===== src/rtl/hazard_pkg.sv =====
// hazard_pkg: shared types and constants for the hazard scoreboard.
// Provides the per-stage entry record, the forward-select width helper and the
// register-file select constant. REG_W_MAX bounds the REG_ADDR_W parameter.
package hazard_pkg;
   localparam int REG_W_MAX   = 8;
   localparam int FWD_REGFILE = 0;
   typedef struct packed {
      logic                 v;
      logic [REG_W_MAX-1:0] dst;
      logic                 is_load;
   } entry_t;
   function automatic int fwd_sel_w(input int n);
      return n < 1 ? 1 : $clog2(n + 1);
   endfunction
endpackage


===== src/rtl/hazard_scoreboard_if.sv =====
// hazard_scoreboard_if: decode-stage bundle between the CPU decode logic and the scoreboard.
// master = decode side (drives id_*, flush; receives stall, selects, stage_valid, stall_cycles).
// slave  = scoreboard side.
interface hazard_scoreboard_if #(
   parameter int REG_ADDR_W = 5,
   parameter int NUM_STAGES = 3,
   parameter int CNT_W      = 32
);
   import hazard_pkg::*;
   localparam int SW = fwd_sel_w(NUM_STAGES);
   logic                  id_valid;
   logic [REG_ADDR_W-1:0] id_rs;
   logic [REG_ADDR_W-1:0] id_rt;
   logic                  id_rs_used;
   logic                  id_rt_used;
   logic [REG_ADDR_W-1:0] id_dst;
   logic                  id_we;
   logic                  id_is_load;
   logic                  flush;
   logic                  stall;
   logic [SW-1:0]         fwd_rs_sel;
   logic [SW-1:0]         fwd_rt_sel;
   logic [NUM_STAGES-1:0] stage_valid;
   logic [CNT_W-1:0]      stall_cycles;
   modport master (
      output id_valid, id_rs, id_rt, id_rs_used, id_rt_used, id_dst, id_we, id_is_load, flush,
      input  stall, fwd_rs_sel, fwd_rt_sel, stage_valid, stall_cycles
   );
   modport slave (
      input  id_valid, id_rs, id_rt, id_rs_used, id_rt_used, id_dst, id_we, id_is_load, flush,
      output stall, fwd_rs_sel, fwd_rt_sel, stage_valid, stall_cycles
   );
endinterface


===== src/rtl/hazard_scoreboard_fwd_match.sv =====
// fwd_match: priority encoder picking the youngest tracked stage that writes operand r.
// Ports: stg (entries, index 0 = EXE), r/used (operand), sel (0 = regfile, k = stage k),
// is_load (winning producer is a load).
module fwd_match
   import hazard_pkg::*;
#(
   parameter int NUM_STAGES = 3,
   parameter int SW         = fwd_sel_w(NUM_STAGES)
) (
   input  entry_t [NUM_STAGES-1:0] stg,
   input  logic [REG_W_MAX-1:0]    r,
   input  logic                    used,
   output logic [SW-1:0]           sel,
   output logic                    is_load
);
   always_comb begin
      sel     = SW'(FWD_REGFILE);
      is_load = 1'b0;
      // scan oldest to youngest so the youngest match is the one left standing
      for (int k = NUM_STAGES - 1; k >= 0; k--) begin
         if (stg[k].v && stg[k].dst == r && r != '0 && used) begin
            sel     = SW'(k + 1);
            is_load = stg[k].is_load;
         end
      end
   end
endmodule


===== src/rtl/hazard_scoreboard.sv =====
// hazard_scoreboard: tracks post-decode writers and produces decode stall and forward selects.
// Ports: clk, rst (async active-low), bus (hazard_scoreboard_if.slave).
// HAZARD_SCOREBOARD_FWD_EN defined: forwarding with load-use stall only.
// Undefined: selects tied to regfile, stall on any pending writer until it retires.
module hazard_scoreboard
   import hazard_pkg::*;
#(
   parameter int REG_ADDR_W = 5,
   parameter int NUM_STAGES = 3,
   parameter int LOAD_READY = 2,
   parameter int CNT_W      = 32
) (
   input logic              clk,
   input logic              rst,
   hazard_scoreboard_if.slave bus
);
   localparam int SW = fwd_sel_w(NUM_STAGES);
   entry_t [NUM_STAGES-1:0] stg_q, stg_d;
   logic [CNT_W-1:0]        cnt_q, cnt_d;
   logic [SW-1:0]           rs_sel, rt_sel;
   logic                    rs_ld, rt_ld, load_use, hazard, stall, enter;
   fwd_match #(.NUM_STAGES(NUM_STAGES), .SW(SW)) u_rs (
      .stg(stg_q), .r(REG_W_MAX'(bus.id_rs)), .used(bus.id_rs_used), .sel(rs_sel), .is_load(rs_ld)
   );
   fwd_match #(.NUM_STAGES(NUM_STAGES), .SW(SW)) u_rt (
      .stg(stg_q), .r(REG_W_MAX'(bus.id_rt)), .used(bus.id_rt_used), .sel(rt_sel), .is_load(rt_ld)
   );
   always_comb begin
      load_use = (rs_ld & (int'(rs_sel) < LOAD_READY)) | (rt_ld & (int'(rt_sel) < LOAD_READY));
`ifdef HAZARD_SCOREBOARD_FWD_EN
      hazard = load_use;
`else
      hazard = (rs_sel != SW'(FWD_REGFILE)) | (rt_sel != SW'(FWD_REGFILE)) | load_use;
`endif
      stall = bus.id_valid & ~bus.flush & hazard;
      enter = bus.id_valid & ~stall & ~bus.flush & bus.id_we & (bus.id_dst != '0);
      stg_d[0] = enter ? entry_t'{v: 1'b1, dst: REG_W_MAX'(bus.id_dst), is_load: bus.id_is_load} : entry_t'('0);
      for (int k = 1; k < NUM_STAGES; k++) stg_d[k] = stg_q[k-1];
      cnt_d = (stall & ~&cnt_q) ? cnt_q + CNT_W'(1) : cnt_q;
   end
   always_ff @(posedge clk or negedge rst) begin
      if (!rst) begin
         stg_q <= '0;
         cnt_q <= '0;
      end else begin
         stg_q <= stg_d;
         cnt_q <= cnt_d;
      end
   end
   always_comb begin
      for (int k = 0; k < NUM_STAGES; k++) bus.stage_valid[k] = stg_q[k].v;
   end
   assign bus.stall        = stall;
   assign bus.stall_cycles = cnt_q;
`ifdef HAZARD_SCOREBOARD_FWD_EN
   assign bus.fwd_rs_sel = rs_sel;
   assign bus.fwd_rt_sel = rt_sel;
`else
   assign bus.fwd_rs_sel = SW'(FWD_REGFILE);
   assign bus.fwd_rt_sel = SW'(FWD_REGFILE);
`endif
endmodule

===== src/flat_wrapper.sv =====
// flat-port wrapper written by rule: the top's interface ports become plain ports
module hazard_scoreboard_flat import hazard_pkg::*;
#(
   parameter int REG_ADDR_W = 5,
   parameter int NUM_STAGES = 3,
   parameter int LOAD_READY = 2,
   parameter int CNT_W      = 32
)
  (clk, rst, bus_id_valid, bus_id_rs, bus_id_rt, bus_id_rs_used, bus_id_rt_used, bus_id_dst, bus_id_we, bus_id_is_load, bus_flush, bus_stall, bus_fwd_rs_sel, bus_fwd_rt_sel, bus_stage_valid, bus_stall_cycles);
  hazard_scoreboard_if #(.REG_ADDR_W(REG_ADDR_W), .NUM_STAGES(NUM_STAGES), .CNT_W(CNT_W)) bus_i ();
  input logic clk;
  input logic rst;
  input wire logic [$bits(bus_i.id_valid)-1:0] bus_id_valid;
  input wire logic [$bits(bus_i.id_rs)-1:0] bus_id_rs;
  input wire logic [$bits(bus_i.id_rt)-1:0] bus_id_rt;
  input wire logic [$bits(bus_i.id_rs_used)-1:0] bus_id_rs_used;
  input wire logic [$bits(bus_i.id_rt_used)-1:0] bus_id_rt_used;
  input wire logic [$bits(bus_i.id_dst)-1:0] bus_id_dst;
  input wire logic [$bits(bus_i.id_we)-1:0] bus_id_we;
  input wire logic [$bits(bus_i.id_is_load)-1:0] bus_id_is_load;
  input wire logic [$bits(bus_i.flush)-1:0] bus_flush;
  output wire logic [$bits(bus_i.stall)-1:0] bus_stall;
  output wire logic [$bits(bus_i.fwd_rs_sel)-1:0] bus_fwd_rs_sel;
  output wire logic [$bits(bus_i.fwd_rt_sel)-1:0] bus_fwd_rt_sel;
  output wire logic [$bits(bus_i.stage_valid)-1:0] bus_stage_valid;
  output wire logic [$bits(bus_i.stall_cycles)-1:0] bus_stall_cycles;
  assign bus_i.id_valid = bus_id_valid;
  assign bus_i.id_rs = bus_id_rs;
  assign bus_i.id_rt = bus_id_rt;
  assign bus_i.id_rs_used = bus_id_rs_used;
  assign bus_i.id_rt_used = bus_id_rt_used;
  assign bus_i.id_dst = bus_id_dst;
  assign bus_i.id_we = bus_id_we;
  assign bus_i.id_is_load = bus_id_is_load;
  assign bus_i.flush = bus_flush;
  assign bus_stall = bus_i.stall;
  assign bus_fwd_rs_sel = bus_i.fwd_rs_sel;
  assign bus_fwd_rt_sel = bus_i.fwd_rt_sel;
  assign bus_stage_valid = bus_i.stage_valid;
  assign bus_stall_cycles = bus_i.stall_cycles;
  hazard_scoreboard #(.REG_ADDR_W(REG_ADDR_W), .NUM_STAGES(NUM_STAGES), .LOAD_READY(LOAD_READY), .CNT_W(CNT_W)) u_core (.clk(clk), .rst(rst), .bus(bus_i));
endmodule

===== config.mk =====
export PLATFORM = ihp-sg13g2
export DESIGN_NAME = hazard_scoreboard_flat
export DESIGN_NICKNAME = d
export VERILOG_FILES = /design/src/rtl/hazard_pkg.sv /design/src/rtl/hazard_scoreboard_if.sv /design/src/rtl/hazard_scoreboard_fwd_match.sv /design/src/rtl/hazard_scoreboard.sv /design/src/flat_wrapper.sv
export SDC_FILE = /design/constraint.sdc
export NUM_CORES = 1
export LEC_CHECK = 0
export BUFFER_PORTS_ARGS = -buffer_cell sg13g2_buf_1
export CORE_MARGIN = 20
export CORE_UTILIZATION = 40
export DETAILED_ROUTE_END_ITERATION = 10
export GPL_ROUTABILITY_DRIVEN = 0
export GPL_TIMING_DRIVEN = 0
export HOLD_SLACK_MARGIN = 0.02
export PLACE_DENSITY = 0.73
export SETUP_SLACK_MARGIN = 0.1
export SLEW_MARGIN = 40
export SYNTH_ARGS = -nofsm -noshare
export SYNTH_HDL_FRONTEND = slang
export SYNTH_SLANG_ARGS = --single-unit

===== constraint.sdc =====
create_clock -name clk -period 1.96 [get_ports clk]
set_clock_uncertainty 0.2 [all_clocks]
set_input_delay 0.392 -clock clk [delete_from_list [all_inputs] [get_ports clk]]
set_output_delay 0.392 -clock clk [all_outputs]
set_load 0.1 [all_outputs]

===== ihp-sg13g2_excerpts/config.mk =====
# Excerpt of ihp-sg13g2/config.mk
# A value set with ?= is a default, which the design's own settings replace.
export DONT_USE_CELLS += \
sg13g2_lgcp_1 \
sg13g2_sighold \
sg13g2_slgcp_1 \
sg13g2_dfrbp_2
export MIN_ROUTING_LAYER    ?= Metal2
export MAX_ROUTING_LAYER    ?= Metal5

===== ihp-sg13g2_excerpts/tech.lef =====
# Excerpt of ihp-sg13g2/lef/sg13g2_tech.lef
LAYER Metal2
  TYPE ROUTING ;
  DIRECTION VERTICAL ;
  PITCH 0.48 ;
  WIDTH 0.20 ;
END Metal2
LAYER Metal3
  TYPE ROUTING ;
  DIRECTION HORIZONTAL ;
  PITCH 0.42 ;
  WIDTH 0.20 ;
END Metal3
LAYER Metal4
  TYPE ROUTING ;
  DIRECTION VERTICAL ;
  PITCH 0.48 ;
  WIDTH 0.20 ;
END Metal4
LAYER Metal5
  TYPE ROUTING ;
  DIRECTION HORIZONTAL ;
  PITCH 0.42 ;
  WIDTH 0.20 ;
END Metal5
# Excerpt of ihp-sg13g2/lef/sg13g2_stdcell.lef
SITE CoreSite
  CLASS CORE ;
  SIZE 0.48 BY 3.78 ;
END CoreSite

===== ihp-sg13g2_excerpts/setRC.tcl =====
# Excerpt of ihp-sg13g2/setRC.tcl
# kohm/um and pF/um, for estimates until the routed wires are extracted.
set_layer_rc -layer Metal2 -resistance 2.53519E-03 -capacitance 1.69121E-04
set_layer_rc -layer Metal3 -resistance 1.54329E-03 -capacitance 1.82832E-04
set_layer_rc -layer Metal4 -resistance 6.31424E-04 -capacitance 1.66454E-04
set_layer_rc -layer Metal5 -resistance 6.84051E-04 -capacitance 8.57431E-05
set_wire_rc -signal -resistance 2.07259E-03 -capacitance 1.73072E-04
set_wire_rc -clock -resistance 2.48603E-03 -capacitance 1.44812E-04

===== ihp-sg13g2_excerpts/cells.lib =====
/* An excerpt, not the whole library; the values are those that the flow read. Cells: for some kinds
   of gate, the type with the most total area after synthesis. It also covers part of the worst
   setup path after layout. Some of that path's arcs have their delay table, with only the index
   points near the path's slews and loads. Where several tables fit an arc's edges, the slowest sets
   its delay; tables that set no delay on this path are left out. The other tables are samples, cut
   to their first index points. Other cells, attributes and tables are omitted. */
/* ihp-sg13g2/lib/sg13g2_stdcell_typ_1p20V_25C.lib */
library (sg13g2_stdcell_typ_1p20V_25C) {
  delay_model : table_lookup;
  capacitive_load_unit (1,pf);
  leakage_power_unit : "1pW";
  time_unit : "1ns";
  voltage_unit : "1V";
  nom_temperature : 25;
  nom_voltage : 1.2;
  operating_conditions (sg13g2_stdcell_typ_1p20V_25C) {
    process : 1;
    temperature : 25;
    voltage : 1.2;
  }
  lu_table_template (TIMING_DELAY_7x7ds1) {
    variable_1 : input_net_transition;
    variable_2 : total_output_net_capacitance;
  }
  power_lut_template (passive_POWER_7x1ds1) {
    variable_1 : input_transition_time;
  }
  cell (sg13g2_a21o_1) {
    area : 12.7008;
    pin (X) {
      direction : "output";
      function : "((A1*A2)+B1)";
      timing () {
        related_pin : "A1";
        timing_sense : positive_unate;
        timing_type : combinational;
        when : "!B1";
        cell_fall (TIMING_DELAY_7x7ds1) {
          index_1 ("0.0186, 0.0966, 0.174");
          index_2 ("0.001, 0.0234");
          values ( \
            "0.0920313, 0.15567", \
            "0.121914, 0.18623", \
            "0.142003, 0.208081" \
          );
        }
      }
    }
    pin (A1) {
      direction : "input";
      capacitance : 0.00271758;
    }
    pin (A2) {
      direction : "input";
      capacitance : 0.00280734;
    }
    pin (B1) {
      direction : "input";
      capacitance : 0.00263163;
    }
  }
  cell (sg13g2_and2_1) {
    area : 9.072;
    cell_leakage_power : 137.61;
    pin (X) {
      direction : "output";
      function : "(A*B)";
    }
    pin (A) {
      direction : "input";
      capacitance : 0.00254256;
    }
    pin (B) {
      direction : "input";
      capacitance : 0.00253612;
    }
  }
  cell (sg13g2_buf_16) {
    area : 45.36;
    pin (X) {
      direction : "output";
      function : "A";
      timing () {
        related_pin : "A";
        timing_sense : positive_unate;
        timing_type : combinational;
        cell_rise (TIMING_DELAY_7x7ds1) {
          index_1 ("0.0186, 0.0966");
          index_2 ("0.001, 0.3744");
          values ( \
            "0.0559696, 0.129942", \
            "0.09361, 0.168776" \
          );
        }
      }
    }
    pin (A) {
      direction : "input";
      capacitance : 0.0170499;
    }
  }
  cell (sg13g2_buf_8) {
    area : 23.5872;
    pin (X) {
      direction : "output";
      function : "A";
      timing () {
        related_pin : "A";
        timing_sense : positive_unate;
        timing_type : combinational;
        cell_fall (TIMING_DELAY_7x7ds1) {
          index_1 ("0.0186, 0.0966");
          index_2 ("0.001, 0.1872, 0.312");
          values ( \
            "0.0630408, 0.128584, 0.164302", \
            "0.100198, 0.166951, 0.202729" \
          );
        }
      }
    }
    pin (A) {
      direction : "input";
      capacitance : 0.00856578;
    }
  }
  cell (sg13g2_dfrbpq_1) {
    area : 48.9888;
    cell_leakage_power : 510.516;
    pin (Q) {
      direction : "output";
      function : "IQ";
    }
    pin (CLK) {
      direction : "input";
      capacitance : 0.00276968;
      internal_power () {
        rise_power (passive_POWER_7x1ds1) {
          index_1 ("0.0186, 0.0966, 0.174");
          values ( \
            "0.0110468, 0.0106605, 0.0106869" \
          );
        }
      }
    }
    pin (D) {
      direction : "input";
      capacitance : 0.00141962;
    }
    pin (RESET_B) {
      direction : "input";
      capacitance : 0.00508666;
    }
    ff (IQ,IQN) {
      clear : "RESET_B'";
      clocked_on : "CLK";
      next_state : "D";
    }
  }
  cell (sg13g2_inv_16) {
    area : 34.4736;
    pin (Y) {
      direction : "output";
      function : "!(A)";
      timing () {
        related_pin : "A";
        timing_sense : negative_unate;
        timing_type : combinational;
        cell_rise (TIMING_DELAY_7x7ds1) {
          index_1 ("0.0186, 0.0966");
          index_2 ("0.001, 0.3744, 0.624");
          values ( \
            "0.0190126, 0.0883984, 0.131994", \
            "0.0333817, 0.130561, 0.175759" \
          );
        }
      }
    }
    pin (A) {
      direction : "input";
      capacitance : 0.0435406;
    }
  }
  cell (sg13g2_nand3_1) {
    area : 9.072;
    cell_leakage_power : 87.1848;
    pin (Y) {
      direction : "output";
      function : "!(A*B*C)";
    }
    pin (A) {
      direction : "input";
      capacitance : 0.00287977;
    }
    pin (B) {
      direction : "input";
      capacitance : 0.00300949;
    }
    pin (C) {
      direction : "input";
      capacitance : 0.00297917;
    }
  }
  cell (sg13g2_nor4_1) {
    area : 10.8864;
    cell_leakage_power : 99.7618;
    pin (Y) {
      direction : "output";
      function : "!(A+B+C+D)";
    }
    pin (A) {
      direction : "input";
      capacitance : 0.00298675;
    }
    pin (B) {
      direction : "input";
      capacitance : 0.003003;
    }
    pin (C) {
      direction : "input";
      capacitance : 0.00297233;
    }
    pin (D) {
      direction : "input";
      capacitance : 0.00283259;
    }
  }
  cell (sg13g2_nor4_2) {
    area : 21.7728;
    pin (Y) {
      direction : "output";
      function : "!(A+B+C+D)";
      timing () {
        related_pin : "A";
        timing_sense : negative_unate;
        timing_type : combinational;
        cell_rise (TIMING_DELAY_7x7ds1) {
          index_1 ("0.0186, 0.0966, 0.174");
          index_2 ("0.001, 0.0468");
          values ( \
            "0.111204, 0.386114", \
            "0.13666, 0.41212", \
            "0.153314, 0.431654" \
          );
        }
      }
    }
    pin (A) {
      direction : "input";
      capacitance : 0.00575888;
    }
    pin (B) {
      direction : "input";
      capacitance : 0.00571716;
    }
    pin (C) {
      direction : "input";
      capacitance : 0.00567206;
    }
    pin (D) {
      direction : "input";
      capacitance : 0.00553397;
    }
  }
  cell (sg13g2_xor2_1) {
    area : 14.5152;
    cell_leakage_power : 184.817;
    pin (X) {
      direction : "output";
      function : "(A^B)";
      timing () {
        related_pin : "B";
        timing_sense : positive_unate;
        timing_type : combinational;
        when : "!A";
        cell_fall (TIMING_DELAY_7x7ds1) {
          index_1 ("0.0186, 0.0966");
          index_2 ("0.001, 0.0234");
          values ( \
            "0.0809645, 0.141876", \
            "0.112178, 0.174534" \
          );
        }
      }
    }
    pin (A) {
      direction : "input";
      capacitance : 0.00574527;
    }
    pin (B) {
      direction : "input";
      capacitance : 0.00513561;
    }
  }
}

### The excerpt's cells in the synthesized netlist

Cells by type
* dfrbpq_1: count 50, total area 2449.4 µm²
* xor2_1: count 31, total area 450.0 µm²
* and2_1: count 16, total area 145.2 µm²
* nand3_1: count 14, total area 127.0 µm²
* nor4_1: count 9, total area 98.0 µm²
* a21o_1: count 3, total area 38.1 µm²
* buf_8: count 1, total area 23.6 µm²
* other types (23): count 98, total area 1099.5 µm²
* total: count 222, total area 4430.7 µm²

### Worst setup path after layout, arc by arc

With extracted wires. A load is pins plus wire; the timer also models wire resistance, so a delay can differ from the table's value at that load.

* kind: input port to output port
* arrival at the input port: 0.3920 ns

Arc by arc
* buf_4: pins A -> X, edge in and out fall -> fall, input wire delay 0.0001 ns, input slew 0.0002 ns, fanout 4, output load 0.0278 pF, arc delay 0.0719 ns
* xor2_1: pins B -> X, edge in and out fall -> fall, input wire delay 0.0003 ns, input slew 0.0342 ns, fanout 1, output load 0.0089 pF, arc delay 0.1088 ns
* nor4_2: pins A -> Y, edge in and out fall -> rise, input wire delay 0.0001 ns, input slew 0.0724 ns, fanout 1, output load 0.0084 pF, arc delay 0.1731 ns
* a22oi_1: pins B1 -> Y, edge in and out rise -> fall, input wire delay 0.0001 ns, input slew 0.1343 ns, fanout 1, output load 0.0048 pF, arc delay 0.0916 ns
* a21o_1: pins A1 -> X, edge in and out fall -> fall, input wire delay 0.0000 ns, input slew 0.0654 ns, fanout 2, output load 0.0110 pF, arc delay 0.1385 ns
* a21o_1: pins A2 -> X, edge in and out fall -> fall, input wire delay 0.0002 ns, input slew 0.0500 ns, fanout 1, output load 0.0089 pF, arc delay 0.1359 ns
* buf_8: pins A -> X, edge in and out fall -> fall, input wire delay 0.0000 ns, input slew 0.0433 ns, fanout 2, output load 0.0234 pF, arc delay 0.0827 ns
* buf_16: pins A -> X, edge in and out fall -> fall, input wire delay 0.0004 ns, input slew 0.0247 ns, fanout 2, output load 0.0497 pF, arc delay 0.0745 ns
* inv_16: pins A -> Y, edge in and out fall -> rise, input wire delay 0.0009 ns, input slew 0.0249 ns, fanout 2, output load 0.0275 pF, arc delay 0.0252 ns
* buf_16: pins A -> X, edge in and out rise -> rise, input wire delay 0.0006 ns, input slew 0.0170 ns, fanout 1, output load 0.1065 pF, arc delay 0.0750 ns

* arrival: 1.3741 ns
* required time: 1.3680 ns
* slack: -0.0061 ns

==> results.py <==
metrics = {
    "status": {
        "outcome": "finished, violations left",
        "violations": "setup timing",
    },
    "cells_and_area": {
        "final_cell_mix": "73 x buf_1, 31 x xor2_1, 30 x xnor2_1, 30 x dfrbpq_1, 20 x dfrbpq_2",
        "multi_input_area_sq_mm": 0.00191,
        "final_common_cell": "buf_1",
        "final_nets": 340,
        "seqCellArea_sq_mm": 0.00249,
        "finalInstanceArea_sq_mm": 0.00567,
        "area_growth_pct": 28.0,
        "instances_no_fill": 322,
        "nFillCells": 579,
        "layout-drive-gt1-share_pct": 18.9,
        "antenna_cells": 0,
    },
    "global_route": {
        "overflow": 0,
        "grt_max_degree": 9,
        "grt_pass1_vias": 1957,
        "antenna_found_initial": 0,
        "track_usage_pct": 5.71,
        "grt_pass1_wl_microns": 13300,
    },
    "logic_synthesis": {
        "synth_seq_area_share_pct": 55.3,
        "synth_area_sq_mm": 0.00443,
        "synth.distinct_cells": 30,
        "ys.flop_type": "dfrbpq_1",
        "postSynthAreaPerCell_sq_um": 20.0,
        "ys_warn_count": 1,
        "syn_inst": 222,
        "synth_seq_cells": 50,
    },
    "clock_network": {
        "cts_buffers": 9,
        "cts_tree": "built",
        "root_buffer": "buf_4",
        "cts_hold_buf": 0,
        "cts_sinks": 50,
        "clockBufferDepth": 2,
        "clk_pin_slew_ns": 0.05,
        "htree_levels": 3,
        "clkLatencyLatePin_ns": 0.24,
    },
    "route": {
        "via_per_inst": 5.57,
        "drc": 0,
        "drt_iter0_drc": 98,
        "num_vias": 1793,
        "drt-wirelength-per-cell_microns": 26.7,
        "wl_metal4_microns": 101,
        "wl_metal2_microns": 4850,
        "dr.pass1.iters": 4,
        "wl_microns": 8600,
        "wl_metal3_microns": 3650,
        "ant_nets": 0,
        "highest_layer": "Metal4",
    },
    "min_path": {
        "hold_class": "reg -> reg",
    },
    "timing": {
        "setup_violations": 1,
        "fmax_mhz": 509,
        "fin_ws_ns": -0.00611,
        "drv_fanout": 0,
        "rsz0062_at_grt": "true",
        "hold_violations": 0,
        "period_minus_slack_ns": 1.97,
        "timing.final.crit_share_pct": 100,
        "worst_pin_slew_ns": 0.437,
        "drv_slew": 0,
        "whs_ns": 0.0346,
        "slew_headroom_pct": 82.6,
    },
    "floorplan": {
        "nWellTaps": 0,
        "die_w_microns": 145,
        "start_util_pct": 41.5,
        "die_h_microns": 145,
        "core_sq_mm": 0.0107,
        "std_cell_rows": 27,
        "die_area_sq_mm": 0.0211,
        "ios": 63,
    },
    "placed_design": {
        "dp_hpwl_microns": 6400,
        "port_buffers": 57,
        "place_area_sq_mm": 0.00497,
        "dpl.cell_count": 293,
    },
    "setup_path": {
        "critPathLaunchType": "input pin",
        "arrival_ns": 1.37,
        "critPathKind": "in -> out",
        "required_ns": 1.37,
        "crit_path_max_incr_delay_ns": 0.17,
        "critPathMaxFanout": 4,
        "crit_slowest_cell": "nor4_2",
        "cp-end-kind": "primary output",
        "path_cells": "buf_4 -> xor2_1 -> nor4_2 -> a22oi_1 -> a21o_1 -> a21o_1 -> buf_8 -> buf_16 -> inv_16 -> buf_16",
    },
    "power_and_ir_drop": {
        "ir_drop_mv": 4.70,
        "powerDensity_mw_per_mm2": 348,
        "p_leak_nw": 351,
    },
    "flow_run": {
        "maxCapViolCount": 0,
    },
}
## cell usage after synthesis, types with 2 or more instances
master / instances / area [sq um]
a21o_1: 3 / 38.1
a22oi_1: 2 / 21.7
and2_1: 16 / 145
and3_1: 3 / 38.1
and4_1: 7 / 102
buf_1: 8 / 58.1
dfrbpq_1: 50 / 2450
inv_1: 6 / 32.7
nand2_1: 9 / 65.3
nand2b_1: 2 / 18.1
nand3_1: 14 / 127
nand4_1: 9 / 98.0
nor2_1: 2 / 14.5
nor3_1: 5 / 45.4
nor4_1: 9 / 98.0
o21ai_1: 3 / 27.2
or4_1: 2 / 29.0
xnor2_1: 30 / 435
xor2_1: 31 / 450
## logic make-up (layout without fill, tap and decap cells)
kind of cell    after synthesis  in the layout  synth area share, %
compound gates                9              9                 2.29
buf+inv                      18            115                 3.28
other cells                   1              4                0.164
xor+xnor                     61             61                 20.0
flops                        50             50                 55.3
simple gates                 83             83                 19.0
## repair_timing
item | 4_1_cts | 5_1_grt
gates cloned | 0 | 0
pin swaps | 16 | 15
setup buffers | 7 | 6
endpoints found under the setup margin | 13 | 22
gates resized for setup | 45 | 17
## path summary, 6_finish.rpt
path / slack (ns) / depth (start not counted) / start / to
max in group asynchronous: 0.80 / 4 / rst / u_core.stg_d[11]
setup reg to reg: 0.13 / 12 / u_core.stg_d[12] / u_core.bus.stall_cycles[20]
hold reg to reg: 0.03 / 0 / u_core.bus.stage_valid[1] / u_core.bus.stage_valid[2]
hold / removal: 0.03 / 0 / u_core.bus.stage_valid[1] / u_core.bus.stage_valid[2]
min in group asynchronous: 0.31 / 2 / rst / u_core.bus.stall_cycles[3]
setup / recovery: -0.006 / 10 / bus_id_rs[0] / bus_stall
## critical path: cells and delay by family
kind | cells | cell delay [ns]
AOI/OAI and AO/OA | 3 | 0.37
buffers and inverters | 5 | 0.33
and+or+nand+nor | 1 | 0.17
xor gates and xnor gates | 1 | 0.11
## power by group
group / total (mW) / switching (mW) / internal [mW]
Combinational: 0.157 / 0.103 / 0.0544
Clock: 0.418 / 0.233 / 0.184
Sequential: 1.40 / 0.0109 / 1.39
Total: 1.97 / 0.347 / 1.63
## layer usage
metal	track usage [%]	up-vias
Metal2	15.1	785
Metal4	0	0
Metal5	0	-
Metal3	8.57	23
Metal1	-	985
## metrics by stage
| stage | total power [mW] | setup TNS, ns | setup slack [ns] | util, % |
|---|---|---|---|---|
| floorplan | 1.50 | 0 | 0.151 | - |
| global placement | 1.55 | -4.29 | -0.349 | 45.8 |
| detailed placement | 1.55 | -4.32 | -0.512 | 46.6 |
| CTS | 1.99 | 0 | 0.000321 | 51.5 |
| global route | 2.04 | -0.0771 | -0.0771 | 53.1 |
| finish | 1.97 | -0.00611 | -0.00611 | 53.1 |
## flip-flops by register name, summed over array words and instances, names as in the netlist
signal	count
u_core.bus.stage_valid	3
u_core.bus.stall_cycles	32
u_core.stg_d	10
u_core.stg_q	5
## cell type report
type,instances,share of cell area [%]
clock buffer,10,2.43
inverter,7,1.18
buffer,11,2.11
timing repair buffer,81,15.7
sequential,50,43.8
clock inverter,6,0.576
multi-input combinational,153,33.7
tie,4,0.512
(Power assumes the default switching activity.)
